--- config.mk ---
export PLATFORM = ihp-sg13g2
export DESIGN_NAME = rs_error_corrector
export DESIGN_NICKNAME = d
export VERILOG_FILES = /design/src/rtl/rs_error_corrector.sv
export SDC_FILE = /design/constraint.sdc
export NUM_CORES = 1
export LEC_CHECK = 0
export BUFFER_PORTS_ARGS = -buffer_cell sg13g2_buf_2
export CORE_MARGIN = 25
export CORE_UTILIZATION = 57
export DETAILED_ROUTE_END_ITERATION = 10
export PLACE_DENSITY = 0.88
export SLEW_MARGIN = 25
export SYNTH_ARGS = -nofsm -noshare
export SYNTH_HDL_FRONTEND = slang
export SYNTH_SLANG_ARGS = --single-unit
--- constraint.sdc ---
create_clock -name clk -period 1.5 [get_ports clk]
set_clock_uncertainty 0.2 [all_clocks]
set_input_delay 0.225 -clock clk [delete_from_list [all_inputs] [get_ports clk]]
set_output_delay 0.225 -clock clk [all_outputs]
set_load 0.02 [all_outputs]
--- src/rtl/rs_error_corrector.sv ---
// -----------------------------------------------------------------------------
// rs_error_corrector
//   Single-symbol error corrector for an RS(7,5) decoder over GF(8)
//   (primitive polynomial x^3+x+1, alpha = 3'b010). It accepts a received
//   word plus its syndromes s1/s2, then searches one symbol position per
//   cycle for the position k where s1*alpha^k == s2. The error magnitude is
//   carried along as q = s1*alpha^-k and is XORed into symbol k on a match.
//
//   Optional feature macro: RS_ERR_CNT_EN (saturating corrected/failed counters)
//
// Ports
//   clk           rising-edge clock
//   rst_n         asynchronous active-low reset
//   in_valid      codeword and syndromes present
//   in_ready      block can accept (IDLE only)
//   in_v          received codeword, symbol k at bits [3k+2:3k]
//   in_s1/in_s2   syndromes
//   out_valid     result present, held until out_ready
//   out_ready     downstream accepts the result
//   out_v         corrected codeword (raw word when uncorrectable)
//   out_corrected one symbol was modified
//   out_fail      syndrome pattern is uncorrectable
//   err_cnt_corr  saturating count of corrected words (RS_ERR_CNT_EN only)
//   err_cnt_fail  saturating count of failed words (RS_ERR_CNT_EN only)
// -----------------------------------------------------------------------------
`ifndef N
`define N 7
`endif
`ifndef SYMBOL_WIDTH
`define SYMBOL_WIDTH 3
`endif

module rs_error_corrector (
    input  logic                              clk,
    input  logic                              rst_n,
    input  logic                              in_valid,
    output logic                              in_ready,
    input  logic [`N*`SYMBOL_WIDTH-1:0]       in_v,
    input  logic [`SYMBOL_WIDTH-1:0]          in_s1,
    input  logic [`SYMBOL_WIDTH-1:0]          in_s2,
    output logic                              out_valid,
    input  logic                              out_ready,
    output logic [`N*`SYMBOL_WIDTH-1:0]       out_v,
    output logic                              out_corrected,
    output logic                              out_fail
`ifdef RS_ERR_CNT_EN
    ,
    output logic [7:0]                        err_cnt_corr,
    output logic [7:0]                        err_cnt_fail
`endif
);

    localparam int NS = `N;
    localparam int SW = `SYMBOL_WIDTH;
    localparam int W  = NS * SW;

    typedef enum logic [1:0] {
        ST_IDLE   = 2'd0,
        ST_SEARCH = 2'd1,
        ST_DONE   = 2'd2
    } state_t;

    // Multiply by alpha: shift left, fold x^3 back as x+1.
    function automatic logic [2:0] gf_mul_a(input logic [2:0] b);
        gf_mul_a = {b[1], b[0] ^ b[2], b[2]};
    endfunction

    // Multiply by alpha^6 (= alpha^-1 = x^2+1): shift right, fold x^-1 as x^2+1.
    function automatic logic [2:0] gf_mul_a6(input logic [2:0] b);
        gf_mul_a6 = {b[0], b[2], b[1] ^ b[0]};
    endfunction

    state_t          r_state;
    logic [W-1:0]    r_word;
    logic [SW-1:0]   r_s2;
    logic [2:0]      r_k;
    logic [SW-1:0]   r_p;
    logic [SW-1:0]   r_q;
    logic            r_in_ready;
    logic            r_out_valid;
    logic [W-1:0]    r_out_v;
    logic            r_out_corrected;
    logic            r_out_fail;

    state_t          w_state_nxt;
    logic [W-1:0]    w_word_nxt;
    logic [SW-1:0]   w_s2_nxt;
    logic [2:0]      w_k_nxt;
    logic [SW-1:0]   w_p_nxt;
    logic [SW-1:0]   w_q_nxt;
    logic            w_out_valid_nxt;
    logic [W-1:0]    w_out_v_nxt;
    logic            w_corr_nxt;
    logic            w_fail_nxt;
    logic [W-1:0]    w_fixed;
    logic            w_handshake;

    // Candidate repaired word: XOR current magnitude q into symbol k.
    always_comb begin
        w_fixed = r_word;
        for (int i = 0; i < NS; i++) begin
            if (r_k == 3'(i)) begin
                w_fixed[i*SW +: SW] = r_word[i*SW +: SW] ^ r_q;
            end else begin
                w_fixed[i*SW +: SW] = r_word[i*SW +: SW];
            end
        end
    end

    // Next-state and datapath next values.
    always_comb begin
        w_state_nxt     = r_state;
        w_word_nxt      = r_word;
        w_s2_nxt        = r_s2;
        w_k_nxt         = r_k;
        w_p_nxt         = r_p;
        w_q_nxt         = r_q;
        w_out_valid_nxt = r_out_valid;
        w_out_v_nxt     = r_out_v;
        w_corr_nxt      = r_out_corrected;
        w_fail_nxt      = r_out_fail;
        case (r_state)
            ST_IDLE: begin
                if (in_valid) begin
                    w_word_nxt = in_v;
                    w_s2_nxt   = in_s2;
                    if ((in_s1 == 3'd0) && (in_s2 == 3'd0)) begin
                        w_state_nxt     = ST_DONE;
                        w_out_valid_nxt = 1'b1;
                        w_out_v_nxt     = in_v;
                        w_corr_nxt      = 1'b0;
                        w_fail_nxt      = 1'b0;
                    end else if ((in_s1 == 3'd0) || (in_s2 == 3'd0)) begin
                        w_state_nxt     = ST_DONE;
                        w_out_valid_nxt = 1'b1;
                        w_out_v_nxt     = in_v;
                        w_corr_nxt      = 1'b0;
                        w_fail_nxt      = 1'b1;
                    end else begin
                        w_state_nxt = ST_SEARCH;
                        w_k_nxt     = 3'd0;
                        w_p_nxt     = in_s1;
                        w_q_nxt     = in_s1;
                    end
                end else begin
                    w_state_nxt = ST_IDLE;
                end
            end
            ST_SEARCH: begin
                if (r_p == r_s2) begin
                    w_state_nxt     = ST_DONE;
                    w_out_valid_nxt = 1'b1;
                    w_out_v_nxt     = w_fixed;
                    w_corr_nxt      = 1'b1;
                    w_fail_nxt      = 1'b0;
                end else if (r_k == 3'd6) begin
                    // Every nonzero s2/s1 is some alpha^k, so this is defensive only.
                    w_state_nxt     = ST_DONE;
                    w_out_valid_nxt = 1'b1;
                    w_out_v_nxt     = r_word;
                    w_corr_nxt      = 1'b0;
                    w_fail_nxt      = 1'b1;
                end else begin
                    w_k_nxt = r_k + 3'd1;
                    w_p_nxt = gf_mul_a(r_p);
                    w_q_nxt = gf_mul_a6(r_q);
                end
            end
            ST_DONE: begin
                if (out_ready) begin
                    w_state_nxt     = ST_IDLE;
                    w_out_valid_nxt = 1'b0;
                end else begin
                    w_state_nxt = ST_DONE;
                end
            end
            default: begin
                w_state_nxt     = ST_IDLE;
                w_out_valid_nxt = 1'b0;
            end
        endcase
    end

    // State, datapath and registered output flops.
    always_ff @(posedge clk or negedge rst_n) begin
        if (!rst_n) begin
            r_state         <= ST_IDLE;
            r_word          <= '0;
            r_s2            <= 3'd0;
            r_k             <= 3'd0;
            r_p             <= 3'd0;
            r_q             <= 3'd0;
            r_in_ready      <= 1'b1;
            r_out_valid     <= 1'b0;
            r_out_v         <= '0;
            r_out_corrected <= 1'b0;
            r_out_fail      <= 1'b0;
        end else begin
            r_state         <= w_state_nxt;
            r_word          <= w_word_nxt;
            r_s2            <= w_s2_nxt;
            r_k             <= w_k_nxt;
            r_p             <= w_p_nxt;
            r_q             <= w_q_nxt;
            r_in_ready      <= (w_state_nxt == ST_IDLE);
            r_out_valid     <= w_out_valid_nxt;
            r_out_v         <= w_out_v_nxt;
            r_out_corrected <= w_corr_nxt;
            r_out_fail      <= w_fail_nxt;
        end
    end

    assign w_handshake   = r_out_valid && out_ready;
    assign in_ready      = r_in_ready;
    assign out_valid     = r_out_valid;
    assign out_v         = r_out_v;
    assign out_corrected = r_out_corrected;
    assign out_fail      = r_out_fail;

`ifdef RS_ERR_CNT_EN
    logic [7:0] r_cnt_corr;
    logic [7:0] r_cnt_fail;

    // Saturating result counters, advanced on each output handshake.
    always_ff @(posedge clk or negedge rst_n) begin
        if (!rst_n) begin
            r_cnt_corr <= 8'd0;
            r_cnt_fail <= 8'd0;
        end else begin
            if (w_handshake && r_out_corrected && (r_cnt_corr != 8'd255)) begin
                r_cnt_corr <= r_cnt_corr + 8'd1;
            end else begin
                r_cnt_corr <= r_cnt_corr;
            end
            if (w_handshake && r_out_fail && (r_cnt_fail != 8'd255)) begin
                r_cnt_fail <= r_cnt_fail + 8'd1;
            end else begin
                r_cnt_fail <= r_cnt_fail;
            end
        end
    end

    assign err_cnt_corr = r_cnt_corr;
    assign err_cnt_fail = r_cnt_fail;
`else
    logic w_unused;
    assign w_unused = w_handshake;
`endif

endmodule

# == Word level (Yosys, flattened, before mapping) ==
# Cells that the tools add are included.
# word_totals
reg_bits,60
in_bits,31
out_inout_bits,25
word_cells,102
# classes
n_addsub,1
n_eq_ne,17
n_mux,52
n_bitwise,9
n_reduce_logical,12
# ops
op,n
two-way mux 21 bit,5
two-way mux 3 bit,19
case mux 21 bit (2 select lines),1
XOR 3 bit,7
case mux 3 bit (2 select lines),3
two-way mux 1 bit,14
two-way mux 2 bit,6
inequality test 2 bit (second input constant),6
== test 3 bit (second input constant),3
zero test 3 bit,3
AND reduction 4 bit,2
== test 3 x 2 -> 1 bit (second input constant),2
inequality test 3 bit (second input constant),2
case mux 2 bit (3 select lines),1
AND reduction 6 bit,1
zero test 2 bit,2
case mux 1 bit (2 select lines),2
adder 3 x 1 -> 3 bit (second input constant),1
== test 3 x 1 -> 1 bit (second input constant),1
== test 3 bit,1
case mux 1 bit (3 select lines),1
== test 2 x 1 -> 1 bit (second input constant),1
== test 2 bit (second input constant),1
AND reduction 2 bit,1
other kinds (4),5

# == Longest topological paths before layout ==
# Gate-level depths: netlist of the first run.
# logic_depth
depth_word,7
ltp_mapped,7
ltp_nobuf,6

# == Worst setup path after synthesis of the first run ==
# OpenSTA, ideal clock, no wires.
# synth_timing
path_type,reg2reg
from,register r_p[2]
to,register r_out_v[12] (netlist: out_v[12])
setup_ns,0.119
arrival_ns,1.009
required_ns,1.181
path_slack_ns,0.172
path_stages_with_launch,7
path_buffers,1
period_less_slack_ns,1.328
cell_sequence,dfrbpq_1 xnor2_1 nand4_1 buf_4 or4_1 nand3_1 mux2_1
# synth_between
elab_chain_len,3
elab_cells_between_ends,5
cone_classes,2 x eq/ne; 2 x mux; 1 x reduce/logical
# synth_rtl
item,line,text
from (decl),77,logic [SW-1:0] r_p;
from (signal assigned),203,r_p <= w_p_nxt;
== test 3 bit *,150,if (r_p == r_s2) begin
inequality test 3 bit (no line) or two-way mux 21 bit (tied branches),--,
AND reduction 4 bit (no line) or case mux 21 bit (2 select lines) (tied branches),--,
to (signal assigned),207,r_out_v <= w_out_v_nxt;
to (decl),81,logic [W-1:0] r_out_v;
# Mark *: on every way between the ends. The rest lies on a longest branch, timed or not.
# A chain may end at the register's enable or synchronous reset.

# == Final worst setup path of the first run ==
# layout_timing
from,register r_p[1]
to,register r_out_v[6] (netlist: out_v[6])
# Same word-level chain as after synthesis.

==> metrics.md, run 1 <==
| Metric | Value |
|---|---|
| Status | finished, violations left |
| Failing checks | max-fanout violations |
| Die ar. | ~23000 µm² |
| Clock Sinks | 60 |
| Compound-cell area share of the yosys netlist | 4.79% |
| # rows | 26 |
| Htree depth | 4 |
| Clk buf depth | 2 |
| Final min period | between 1 and 1.5 ns |
| CTS tree | built |
| Seq/Total Area, Yosys | 49.8% |
| Mapped Area | 5900 µm² |
| Vert. Die Dim | approximately 150 µm |
| Max-slew violation count | 0 |
| Fin Hold WS | 0.0735 ns |
| Crit path depth | 8 |
| WL final | between 10 and 15 mm |
| DPL Wire Length | 9.23 mm |
| Net Count, Synth | between 300 and 400 |
| Nets | ~480 |
| Area growth syn-to-layout | 26.5% |
| Mean Syn Cell Area | around 19 µm² |
| Count of cell types in the netlist | 30 |
| CP peak stage delay | between 0.2 and 0.25 ns |
| Placed insts | roughly 400 |
| DRC | 0 |
| Routed Antenna Nets | 0 |
| WP data required | around 1.5 ns |
| Worst skew pair latency | about 0.33 ns |
| Setup TNS Final | 0 ns |
| CP top delay family | simple AND/OR/NAND/NOR gates |
| Switching share of total power | a little under 30% |
| First-pass GRT wire length | between 15 and 20 mm |
| XOR/XNOR Fraction of Synth Area | less than 1% |
| Hold Crit Class | in2reg |
| GRT overflow | 0 |
| Net Switching | roughly 2.3 mW |
| Power share of the clock group | about 16% |
| Number of synthesized register bits | 60 |
| Main combinational cell family by area after synthesis | simple AND/OR/NAND/NOR gates |
| Simple-gate share of the synthesized area | between 20% and 30% |
| Crit-path max FO | 8 |
| Pleak | 219 nW |
| CP max stage cell | dfrbpq_1 |
| Achievable Freq | 680 MHz |
| Vias in the first global route | just under 3000 |
| Share of layout cells above drive strength 1 | a little over a fifth |
| Vias per cell | roughly 6.5 |
| Starting DRT DRC Count | 306 |
| Arrival time worst endpoint | around 1.5 ns |
| Wire per inst | about 28 µm |
| Hold Vio Cnt, Final | 0 |
| Post-synthesis mux area share | roughly 14% |
| Antenna diodes | 0 |
| Port Buffer Count | 55 |
| Worst-Margin Slew | 0.283 ns |
| Overall Global Routing Usage | around 7.4% |
| Final setup viols | 0 |
| CP startpoint kind | flop |
| Worst setup EP type | flop |
| Clk root buf | buf_4 |
| Design Area, Final | approximately 7500 µm² |
| Worst vdd ir | ~8 mV |
| Initial Util | between 50% and 60% |
| CTS clk-pin slew, worst paths | 0.03 ns |
| Layout Cells excl Fill | 450 |
| Top Ports | between 50 and 60 |
| Final worst path period share | between 90 and 100% |
| Rel. slew slack | roughly nine tenths |
| Max-fanout violation count | 1 |
| CP Cell Sequence | xnor2_1 > buf_2 > nand4_1 > buf_2 > buf_4 > or4_1 > nand4_1 > mux2_1 |
| Largest net degree at the start of global routing | 17 |
| DR pass1 iterations | 4 |
| Crit path kind | reg2reg |
| Core area | ~10000 µm² |
| Tap Count | 0 |
| Max-cap violations | 0 |
| Mapped Cells | 314 |
| Comb power frac | between 30% and 40% |
| Num CTS Buffers | 17 |
| Buf/Inv on CP | 3 |
| Die W | around 150 µm |
| Reg2reg path depth | 8 |
| P_int | ~5.5 mW |
| PwrDens | about 1100 nW/µm² |
| Antenna violations before repair | 0 |
| GPL Wtd Cong | around 0.48 |
| Via Count | roughly 2900 |
| Total power | 7.88 mW |
| Hold depth | 5 |
| Seq pwr share | 46.2% |
| Placed Area | between 6000 and 7000 µm² |
| Synth Flop Type | dfrbpq_1 |
| Synth warn | 1 |
==> path summary, 6_finish.rpt <==
kind | from | to | slack (ns)
worst max-delay path | r_p[1] | out_v[6] | 0.03
worst min-delay path | in_valid | out_valid | 0.07
worst max register to register | r_p[1] | out_v[6] | 0.03
worst min register to register | out_corrected | out_corrected | 0.11
max in group asynchronous | rst_n | out_v[10] | 0.44
min in group asynchronous | rst_n | r_word[0] | 0.27
==> cells in the final DEF (no fill, tap or decap), types with 3 or more instances in the layout <==
cell           Yosys  final
buf_2              1     67
dfrbpq_1          60     59
mux2_1            46     46
nand3_1           39     39
buf_1             13     37
nand2_1           31     31
dlygate4sd3_1      0     29
or4_1             21     21
buf_8              2     20
nand4_1           18     18
inv_1             11     15
a22oi_1           12     12
o21ai_1            9      9
nor2_1             7      7
nand2b_1           5      5
xnor2_1            4      4
or2_1              4      4
nor3_1             3      3
nand3b_1           3      3
and2_1             3      3
a21o_1             3      3
buf_4              6      3
==> worst min-delay path: stages <==
cell and delay (ns):
buf_2 0.05, inv_1 0.04, nor2_1 0.06, a221oi_1 0.07, nand3b_1 0.10
==> per-layer routing <==
metal | up-vias | routed length (µm) | track usage (%)
Metal3 | 97 | 5420 | 11.5
Metal5 | - | 18 | 0
Metal2 | 1364 | 6630 | 19.1
Metal4 | 2 | 455 | 0.0387
Metal1 | 1464 | - | -
==> power groups by stage <==
stage / registers (mW) / logic, mW / clock network, mW
after floorplan: 3.73 / 1.92 / 0
after global placement: 3.62 / 2.68 / 0
after detailed placement: 3.65 / 2.80 / 0
after CTS: 3.64 / 2.87 / 1.29
after global routing: 3.72 / 3.23 / 1.36
final: 3.64 / 2.97 / 1.27
==> synthesized netlist by cell type (5+ instances only) <==
cell	n	area share (%)
a22oi_1	12	2.2
buf_1	13	1.6
buf_4	6	1.5
dfrbpq_1	60	50
inv_1	11	1.0
mux2_1	46	14
nand2_1	31	3.8
nand2b_1	5	0.77
nand3_1	39	6.0
nand4_1	18	3.3
nor2_1	7	0.86
o21ai_1	9	1.4
or4_1	21	5.2
==> cell type report <==
class                   instances  area (µm²)
clock inverters                 4        21.8
clock buffers                  17         392
fillers                       403        2490
flip-flops and latches         60        2940
multi-input cells             218        2560
inverters                      12        70.8
repair buffers                139        1470
==> kinds of logic (layout without fill, tap and decap cells) <==
family | count (synthesis) | in the layout
AND/OR/NAND/NOR | 141 | 141
XOR/XNOR | 4 | 4
flip-flops | 60 | 60
AO/OA/AOI/OAI | 27 | 27
multiplexers | 46 | 46
buffers and inverters | 36 | 172
==> stage by stage <==
step	utilization [%]	setup slack, ns
2_1_floorplan	-	0.172
3_3_place_gp	65.5	0.104
3_5_place_dp	65.5	-0.00108
4_1_cts	74.5	0.00382
5_1_grt	75.0	-0.0343
6_report	75.0	0.0294
==> flip-flops by register name, summed over array words and instances, names as in the netlist <==
| signal | count |
|---|---|
| out_fail | 1 |
| out_corrected | 1 |
| r_k | 3 |
| in_ready | 1 |
| r_s2 | 3 |
| out_v | 21 |
| out_valid | 1 |
| r_q | 3 |
| r_state | 2 |
| r_word | 21 |
| r_p | 3 |
==> what timing repair did <==
action / in CTS / in global routing
pin swaps: 2 / 6
endpoints found under the setup margin: 5 / 30
setup buffers: 1 / 4
endpoints found under the hold margin: 52 / 0
hold buffers: 29 / 0
gates resized for setup: 0 / 5
Note: power is estimated with default switching activity, not from simulation.
==> run 2, diff against run 1 <==
- ABC_AREA: default -> 1
- BUFFER_PORTS_ARGS: -buffer_cell sg13g2_buf_2 -> -buffer_cell sg13g2_buf_4
- CTS_CLUSTER_DIAMETER: default -> 80
==> run 2 against run 1 <==
Effect of this change:
- the flow finishes with violations (max-fanout violations, negative setup slack)
- cell count is 28% higher
- power is 2.7% lower
- register-to-register slack worse by 0.05 ns
- cell area is 7.1% higher
- fmax is 3.3% lower
- count of clock-buffer cells in the layout stayed put
- critical path type unchanged
- highest routed layer unchanged
==> metrics.md, run 2 <==
| Metric | Value |
|---|---|
| Routed Antenna Nets | 0 (unchanged) |
| DRC | 0 (unchanged) |
| Overall Global Routing Usage | 7.85% (was 7.44%) |
| DRT Metal2 WL | 7.32 mm (was 6.63 mm) |
| Vias per cell | 6.11 (was 6.50) |
| Net Count, Synth | 457 (was 345) |
| Power share of the clock group | 16.6% (was 16.1%) |
| Metal3 WL | 5.63 mm (was 5.42 mm) |
| Starting DRT DRC Count | 383 (was 306) |
| Largest cells by area after synthesis | dfrbpq_1 50%, nand2_1 15%, a21oi_1 7.4% (was dfrbpq_1 50%, mux2_1 14%, nand3_1 6.0%) |
| Synth warn | 1 (unchanged) |
| Max-fanout violation count | 1 (unchanged) |
| Share of layout cells above drive strength 1 | 18.6% (was 21.1%) |
| Mean Syn Cell Area | 13.8 µm² (was 18.8 µm²) |
| Area growth syn-to-layout | 36.3% (was 26.5%) |
| PwrDens | 959 nW/µm² (was 1060 nW/µm²) |
| Pleak | 189 nW (was 219 nW) |
| GPL Wtd Cong | 0.484 (was 0.485) |
| GRT overflow | 0 (unchanged) |
| Achievable Freq | 657 MHz (was 680 MHz) |
| Clock Sinks | 60 (unchanged) |
| CTS clk-pin slew, worst paths | 0.03 ns (about the same) |
| Core area | 9910 µm² (was 9950 µm²) |
| Total power | 7.67 mW (was 7.88 mW) |
| Synth area leader | dfrbpq_1 (unchanged) |
| Worst setup EP type | flop (unchanged) |
| WP data required | 1.51 ns (was 1.52 ns) |
| Largest net degree at the start of global routing | 17 (unchanged) |
| Synth Flop Type | dfrbpq_1 (unchanged) |
| Placed Area | 6950 µm² (was 6520 µm²) |
| Count of cell types in the netlist | 19 (was 30) |
| Worst skew pair latency | 0.33 ns (about the same) |
| Tap Count | 0 (unchanged) |
| Die ar. | 22900 µm² (was 23000 µm²) |
| WL final | 14.4 mm (was 12.5 mm) |
| Initial Util | 59.2% (was 59.3%) |
| Vert. Die Dim | 151 µm (was 152 µm) |
| Top Ports | 56 (unchanged) |
| Via Count | 3512 (was 2927) |
| Mapped Cells | 426 (was 314) |
| First-pass GRT wire length | 20.7 mm (was 19.8 mm) |
| Antenna violations before repair | 0 (unchanged) |
| Metal4 WL | 1.38 mm (was 455 µm) |
| Seq/Total Area, Yosys | 50.1% (was 49.8%) |
| Clk root buf | buf_4 (unchanged) |
| Failing checks | max-fanout violations, negative setup slack (was max-fanout violations) |
| Design Area, Final | 7990 µm² (was 7460 µm²) |
| DPL Wire Length | 9.52 mm (was 9.23 mm) |
| Htree depth | 4 (unchanged) |
| Crit-path max FO | 4 (was 8) |
| Max-slew violation count | 0 (unchanged) |
| Mapped Area | 5860 µm² (was 5900 µm²) |
| Worst vdd ir | 8.51 mV (was 8.02 mV) |
| Comb power frac | 37.6% (about the same) |
| Hold Crit Class | in2reg (unchanged) |
| Seq pwr share | 45.8% (was 46.2%) |
| DR pass1 iterations | 4 (unchanged) |
| Final min period | 1.52 ns (was 1.47 ns) |
| Rel. slew slack | 81.7% (was 88.7%) |
| Most frequent cells in the layout | 120 x nand2_1, 59 x buf_4, 57 x dfrbpq_1 (was 67 x buf_2, 59 x dfrbpq_1, 46 x mux2_1) |
| Setup TNS Final | -0.0536 ns (was 0 ns) |
| List of most frequent post-synthesis cells | 122 x nand2_1, 60 x dfrbpq_1, 51 x nor2_1, 48 x a21oi_1, 43 x nand3_1 (was 60 x dfrbpq_1, 46 x mux2_1, 39 x nand3_1, 31 x nand2_1, 21 x or4_1) |
| Port Buffer Count | 55 (unchanged) |
| Post-synth top area share | 50.1% (was 49.8%) |
| Final setup margin | -0.0216 ns (was 0.0294 ns) |
| Clk buf depth | 2 (unchanged) |
| CP startpoint kind | flop (unchanged) |
| # rows | 26 (unchanged) |
| Final setup viols | 6 (was 0) |
| CTS tree | built (unchanged) |
| Net Switching | 2.46 mW (was 2.35 mW) |
| Most frequent cell after synthesis | nand2_1 (was dfrbpq_1) |
| Arrival time worst endpoint | 1.53 ns (was 1.49 ns) |
| Wire per inst | 25.0 µm (was 27.8 µm) |
| Nets | 604 (was 479) |
| Worst-Margin Slew | 0.460 ns (was 0.283 ns) |
| Max-cap violations | 0 (unchanged) |
| Fin Hold WS | 0.0515 ns (was 0.0735 ns) |
| Number of synthesized register bits | 60 (unchanged) |
| Antenna diodes | 0 (unchanged) |
| Switching share of total power | 32.1% (was 29.8%) |
| Num CTS Buffers | 17 (unchanged) |
| P_int | 5.21 mW (was 5.53 mW) |
| Final worst path period share | 101% (was 98.0%) |
| Hold Vio Cnt, Final | 0 (unchanged) |
| Vias in the first global route | 3193 (was 2967) |
| Die W | 151 µm (was 152 µm) |
| Crit path kind | reg2reg (unchanged) |
| Status | finished, violations left (unchanged) |
| Layout Cells excl Fill | 575 (was 450) |
| Placed insts | 515 (was 395) |
| Commonest non-fill, non-tap cell in the layout | nand2_1 (was buf_2) |
run 2: cell type report:
class	instances	area (µm²)
sequential	60	2940
multi-input combinational	306	2580
fill	386	1910
timing repair buffer	149	1840
clock buffer	17	392
inverter	39	221
clock inverter	4	21.8
run 2: through the flow:
| stage | utilization (%) | worst slack, ns |
|---|---|---|
| finish | 80.7 | -0.0216 |
| CTS | 79.3 | 0.00524 |
| detailed placement | 70.2 | -0.0269 |
| global route | 80.7 | -0.0734 |
| global placement | 70.2 | 0.0449 |
| floorplan | - | 0.192 |
run 2: worst max-delay path: stages, from the launching register on:
cell,delay [ns]
dfrbpq_1,0.20
xnor2_1,0.11
nand2_2,0.08
nor2_2,0.07
o21ai_1,0.24
nand2_2,0.16
buf_1,0.13
nor2b_1,0.11
a21oi_1,0.09
run 2: what timing repair did:
action | 4_1_cts | 5_1_grt
setup buffers | 1 | 9
hold buffers | 29 | 0
endpoints found under the hold margin | 55 | 0
setup endpoints to repair | 21 | 26
pin swaps | 2 | 6
gates resized for setup | 2 | 19
run 2: metal layers:
| layer | vias up | share of wire (%) | GRT usage (%) |
|---|---|---|---|
| Metal2 | 1597 | 51 | 21.6 |
| Metal3 | 199 | 39 | 10.9 |
| Metal1 | 1712 | - | - |
| Metal4 | 4 | 9.6 | 0.194 |
| Metal5 | - | 0.18 | 0 |
run 2: path summary, 6_finish.rpt:
kind,startpoint,endpoint,slack (ns),depth (start not counted)
setup / recovery,r_p[1],out_valid,-0.02,8
hold reg to reg,out_v[15],out_v[15],0.09,2
setup reg to reg,r_p[1],out_valid,-0.02,8
hold / removal,in_s1[0],out_fail,0.05,5
max in group asynchronous,rst_n,out_v[18],0.44,4
min in group asynchronous,rst_n,out_v[6],0.27,2
run 2: cells by family (layout without fill, tap and decap cells):
group | after synthesis | in the layout | share of synthesized area [%]
xor gates and xnor gates | 5 | 5 | 1.24
AOI/OAI and AO/OA | 65 | 65 | 10.1
buffers and inverters | 60 | 209 | 6.53
and+or+nand+nor | 233 | 233 | 31.1
DFF | 60 | 60 | 50.1
muxes | 3 | 3 | 0.929
run 2: power by group through the flow:
stage                     Combinational [mW]  Sequential [mW]  Clock [mW]
after floorplan                         1.42             3.60           0
after global placement                  2.46             3.48           0
after detailed placement                2.57             3.51           0
after CTS                               2.67             3.50        1.28
after global routing                    3.14             3.57        1.36
final                                   2.88             3.51        1.27
==> run 3, diff against run 2 <==
- REMOVE_ABC_BUFFERS: default -> 1
==> run 3 against run 2 <==
Effect of this change:
- the run ends with max-fanout violations unresolved
- flip-flop and latch count unchanged
- via count rose by 0.23%
- fmax increased by 1.8%
- first-iteration DRC count fell by 13%
- combinational power barely moved
- non-clock buffer count increased by 3
- utilization up 0.16 points
- global-route usage increased by 0.55 points
- worst hold slack got worse by 0.015 ns
- setup slack better by 0.027 ns
- die area stayed put
- sequential power hardly changed
- critical path type is now in2reg
- largest power group unchanged
- highest routed layer unchanged
==> metrics.md, run 3 (synthesis results as in run 2) <==
| Metric | Value |
|---|---|
| Worst setup EP type | flop (unchanged) |
| Layout Utilization | 80.8% (was 80.7%) |
| Vias per cell | 6.09 (was 6.11) |
| Total power | 7.69 mW (was 7.67 mW) |
| Seq pwr share | 45.7% (was 45.8%) |
| R2r endpoint | out_v[16] (was out_valid) |
| DRC | 0 (unchanged) |
| Net Switching | 2.48 mW (was 2.46 mW) |
| Tap Count | 0 (unchanged) |
| Via Count | 3520 (was 3512) |
| Max-fanout violation count | 1 (unchanged) |
| Max-cap violations | 0 (unchanged) |
| Die ar. | 22900 µm² (unchanged) |
| DPL Wire Length | 9.63 mm (was 9.52 mm) |
| Reg2reg start | r_p[1] (unchanged) |
| Filler cell count | 365 (was 386) |
| CTS tree | built (unchanged) |
| Hold Startpoint | in_s1[2] (was in_s1[0]) |
| WL final | 14.7 mm (was 14.4 mm) |
| RSZ-0062 raised after global routing | yes |
| CP peak stage delay | 0.36 ns (was 0.24 ns) |
| Num CTS Buffers | 17 (unchanged) |
| Failing checks | max-fanout violations (was max-fanout violations, negative setup slack) |
| CP max stage cell | dlygate4sd3_1 (was o21ai_1) |
| Power share of the clock group | 16.6% (about the same) |
| Buf/Inv on CP | 5 (was 1) |
| Status | finished, violations left (unchanged) |
| GPL Wtd Cong | 0.463 (was 0.484) |
| Worst vdd ir | 8.97 mV (was 8.51 mV) |
| Core area | 9910 µm² (unchanged) |
| R2R setup slack | 0.04 ns (was -0.02 ns) |
| Max-slew violation count | 0 (unchanged) |
| Initial Util | 59.2% (unchanged) |
| Comb power frac | 37.7% (was 37.6%) |
| Largest net degree at the start of global routing | 17 (unchanged) |
| Nets | 607 (was 604) |
| # rows | 26 (unchanged) |
| Reg2reg path depth | 10 (was 8) |
| Final setup viols | 0 (was 6) |
| Wire per inst | 25.4 µm (was 25.0 µm) |
| Port Buffer Count | 55 (unchanged) |
| Vert. Die Dim | 151 µm (unchanged) |
| GRT overflow | 0 (unchanged) |
| Share of layout cells above drive strength 1 | 18.3% (was 18.6%) |
| Overall Global Routing Usage | 8.40% (was 7.85%) |
| Worst skew pair latency | 0.33 ns (about the same) |
| Arrival time worst endpoint | 1.50 ns (was 1.53 ns) |
| First-pass GRT wire length | 22.2 mm (was 20.7 mm) |
| Htree depth | 4 (unchanged) |
| Crit-path max FO | 8 (was 4) |
| Hold Crit Class | in2reg (unchanged) |
| CP top delay family | buffers and inverters (was simple AND/OR/NAND/NOR gates) |
| Clk buf depth | 2 (unchanged) |
| Hold Vio Cnt, Final | 0 (unchanged) |
| Final worst path period share | 99.6% (was 101%) |
| CP Cell Sequence | dlygate4sd3_1 > buf_4 > nor3_1 > nor2_1 > inv_1 > nand2_2 > buf_2 > buf_4 > a21oi_1 > nand2_1 > nand2_1 (was xnor2_1 > nand2_2 > nor2_2 > o21ai_1 > nand2_2 > buf_1 > nor2b_1 > a21oi_1) |
| Clock Sinks | 60 (unchanged) |
| PwrDens | 961 nW/µm² (was 959 nW/µm²) |
| Vias in the first global route | 3374 (was 3193) |
| Clk root buf | buf_4 (unchanged) |
| Pleak | 194 nW (was 189 nW) |
| Die W | 151 µm (unchanged) |
| Antenna violations before repair | 0 (unchanged) |
| P_int | 5.22 mW (was 5.21 mW) |
| Worst-Margin Slew | 0.393 ns (was 0.460 ns) |
| Most frequent cells in the layout | 119 x nand2_1, 62 x buf_4, 58 x dfrbpq_1 (was 120 x nand2_1, 59 x buf_4, 57 x dfrbpq_1) |
| Switching share of total power | 32.2% (was 32.1%) |
| DR pass1 iterations | 5 (was 4) |
| Hold depth | 5 (unchanged) |
| Hold endpoint | out_fail (unchanged) |
| Top Ports | 56 (unchanged) |
| Starting DRT DRC Count | 334 (was 383) |
| Area growth syn-to-layout | 36.6% (was 36.3%) |
| Achievable Freq | 669 MHz (was 657 MHz) |
| CTS clk-pin slew, worst paths | 0.03 ns (about the same) |
| Routed Antenna Nets | 0 (unchanged) |
| Rel. slew slack | 84.3% (was 81.7%) |
| Antenna diodes | 0 (unchanged) |
| Crit path kind | in2reg (was reg2reg) |
| WP data required | 1.51 ns (about the same) |
| Commonest non-fill, non-tap cell in the layout | nand2_1 (unchanged) |
| Final min period | 1.49 ns (was 1.52 ns) |
| CP startpoint kind | input port (was flop) |
run 3: cell count changes in the layout (fill, tap and decap cells not counted), sizes merged:
cell and change:
buf +3
run 3: worst max-delay path by stage:
stage | depth (start not counted) | endpoint | start | slack [ns]
final | 11 | out_v[16] | in_s1[0] | 0.005
after global routing | 9 | r_q[1] | r_s2[2] | -0.06
after CTS | 8 | out_v[20] | r_p[2] | 0.002
after detailed placement | 8 | out_v[20] | r_p[2] | -0.02
after global placement | 10 | out_v[7] | in_s1[2] | 0.08
after floorplan | 6 | out_fail | r_state[0] | -1.04
run 3: power groups by stage:
| stage | sequential [mW] | combinational (mW) | clock (mW) |
|---|---|---|---|
| floorplan | 3.61 | 1.33 | 0 |
| global placement | 3.48 | 2.48 | 0 |
| detailed placement | 3.52 | 2.58 | 0 |
| CTS | 3.51 | 2.69 | 1.28 |
| global route | 3.57 | 3.20 | 1.37 |
| finish | 3.52 | 2.90 | 1.28 |
run 3: worst min-delay path: stages:
cell and delay [ns]:
buf_4 0.07, nor3_1 0.05, nand3_1 0.04, nand2_1 0.05, o21ai_1 0.08
run 3: area by class of cell:
cell class | count | area (µm²) | area share (%)
clock inverter | 4 | 21.8 | 0.272
multi-input combinational | 306 | 2570 | 32.1
timing repair buffer | 152 | 1860 | 23.2
clock buffer | 17 | 392 | 4.89
inverter | 39 | 221 | 2.76
sequential | 60 | 2940 | 36.7
run 3: per-layer routing:
metal | up-vias | share of wire (%) | wire length [µm] | GRT usage (%)
Metal3 | 209 | 35 | 5210 | 10.7
Metal2 | 1584 | 54 | 8000 | 23.8
Metal5 | - | 0.60 | 88 | 0
Metal1 | 1718 | - | - | -
Metal4 | 9 | 9.6 | 1410 | 0.717
run 3: through the flow:
stage	instances	setup WS (ns)	setup TNS, ns	area [µm²]	hold WS [ns]
4_1_cts	567	0.00209	0	7860	0.0176
2_1_floorplan	405	-1.04	-32.70	5700	0.0798
3_3_place_gp	516	0.0842	0	6960	0.0802
3_5_place_dp	516	-0.0218	-0.0218	6960	0.0831
6_report	578	0.00543	0	8010	0.0368
5_1_grt	578	-0.0631	-0.338	8010	0.0362
run 3: timing repair:
action	4_1_cts	5_1_grt
endpoints found under the setup margin	1	25
hold endpoints to repair	51	0
gates resized for setup	1	19
setup buffers	1	11
hold buffers	29	0
pin swaps	1	3
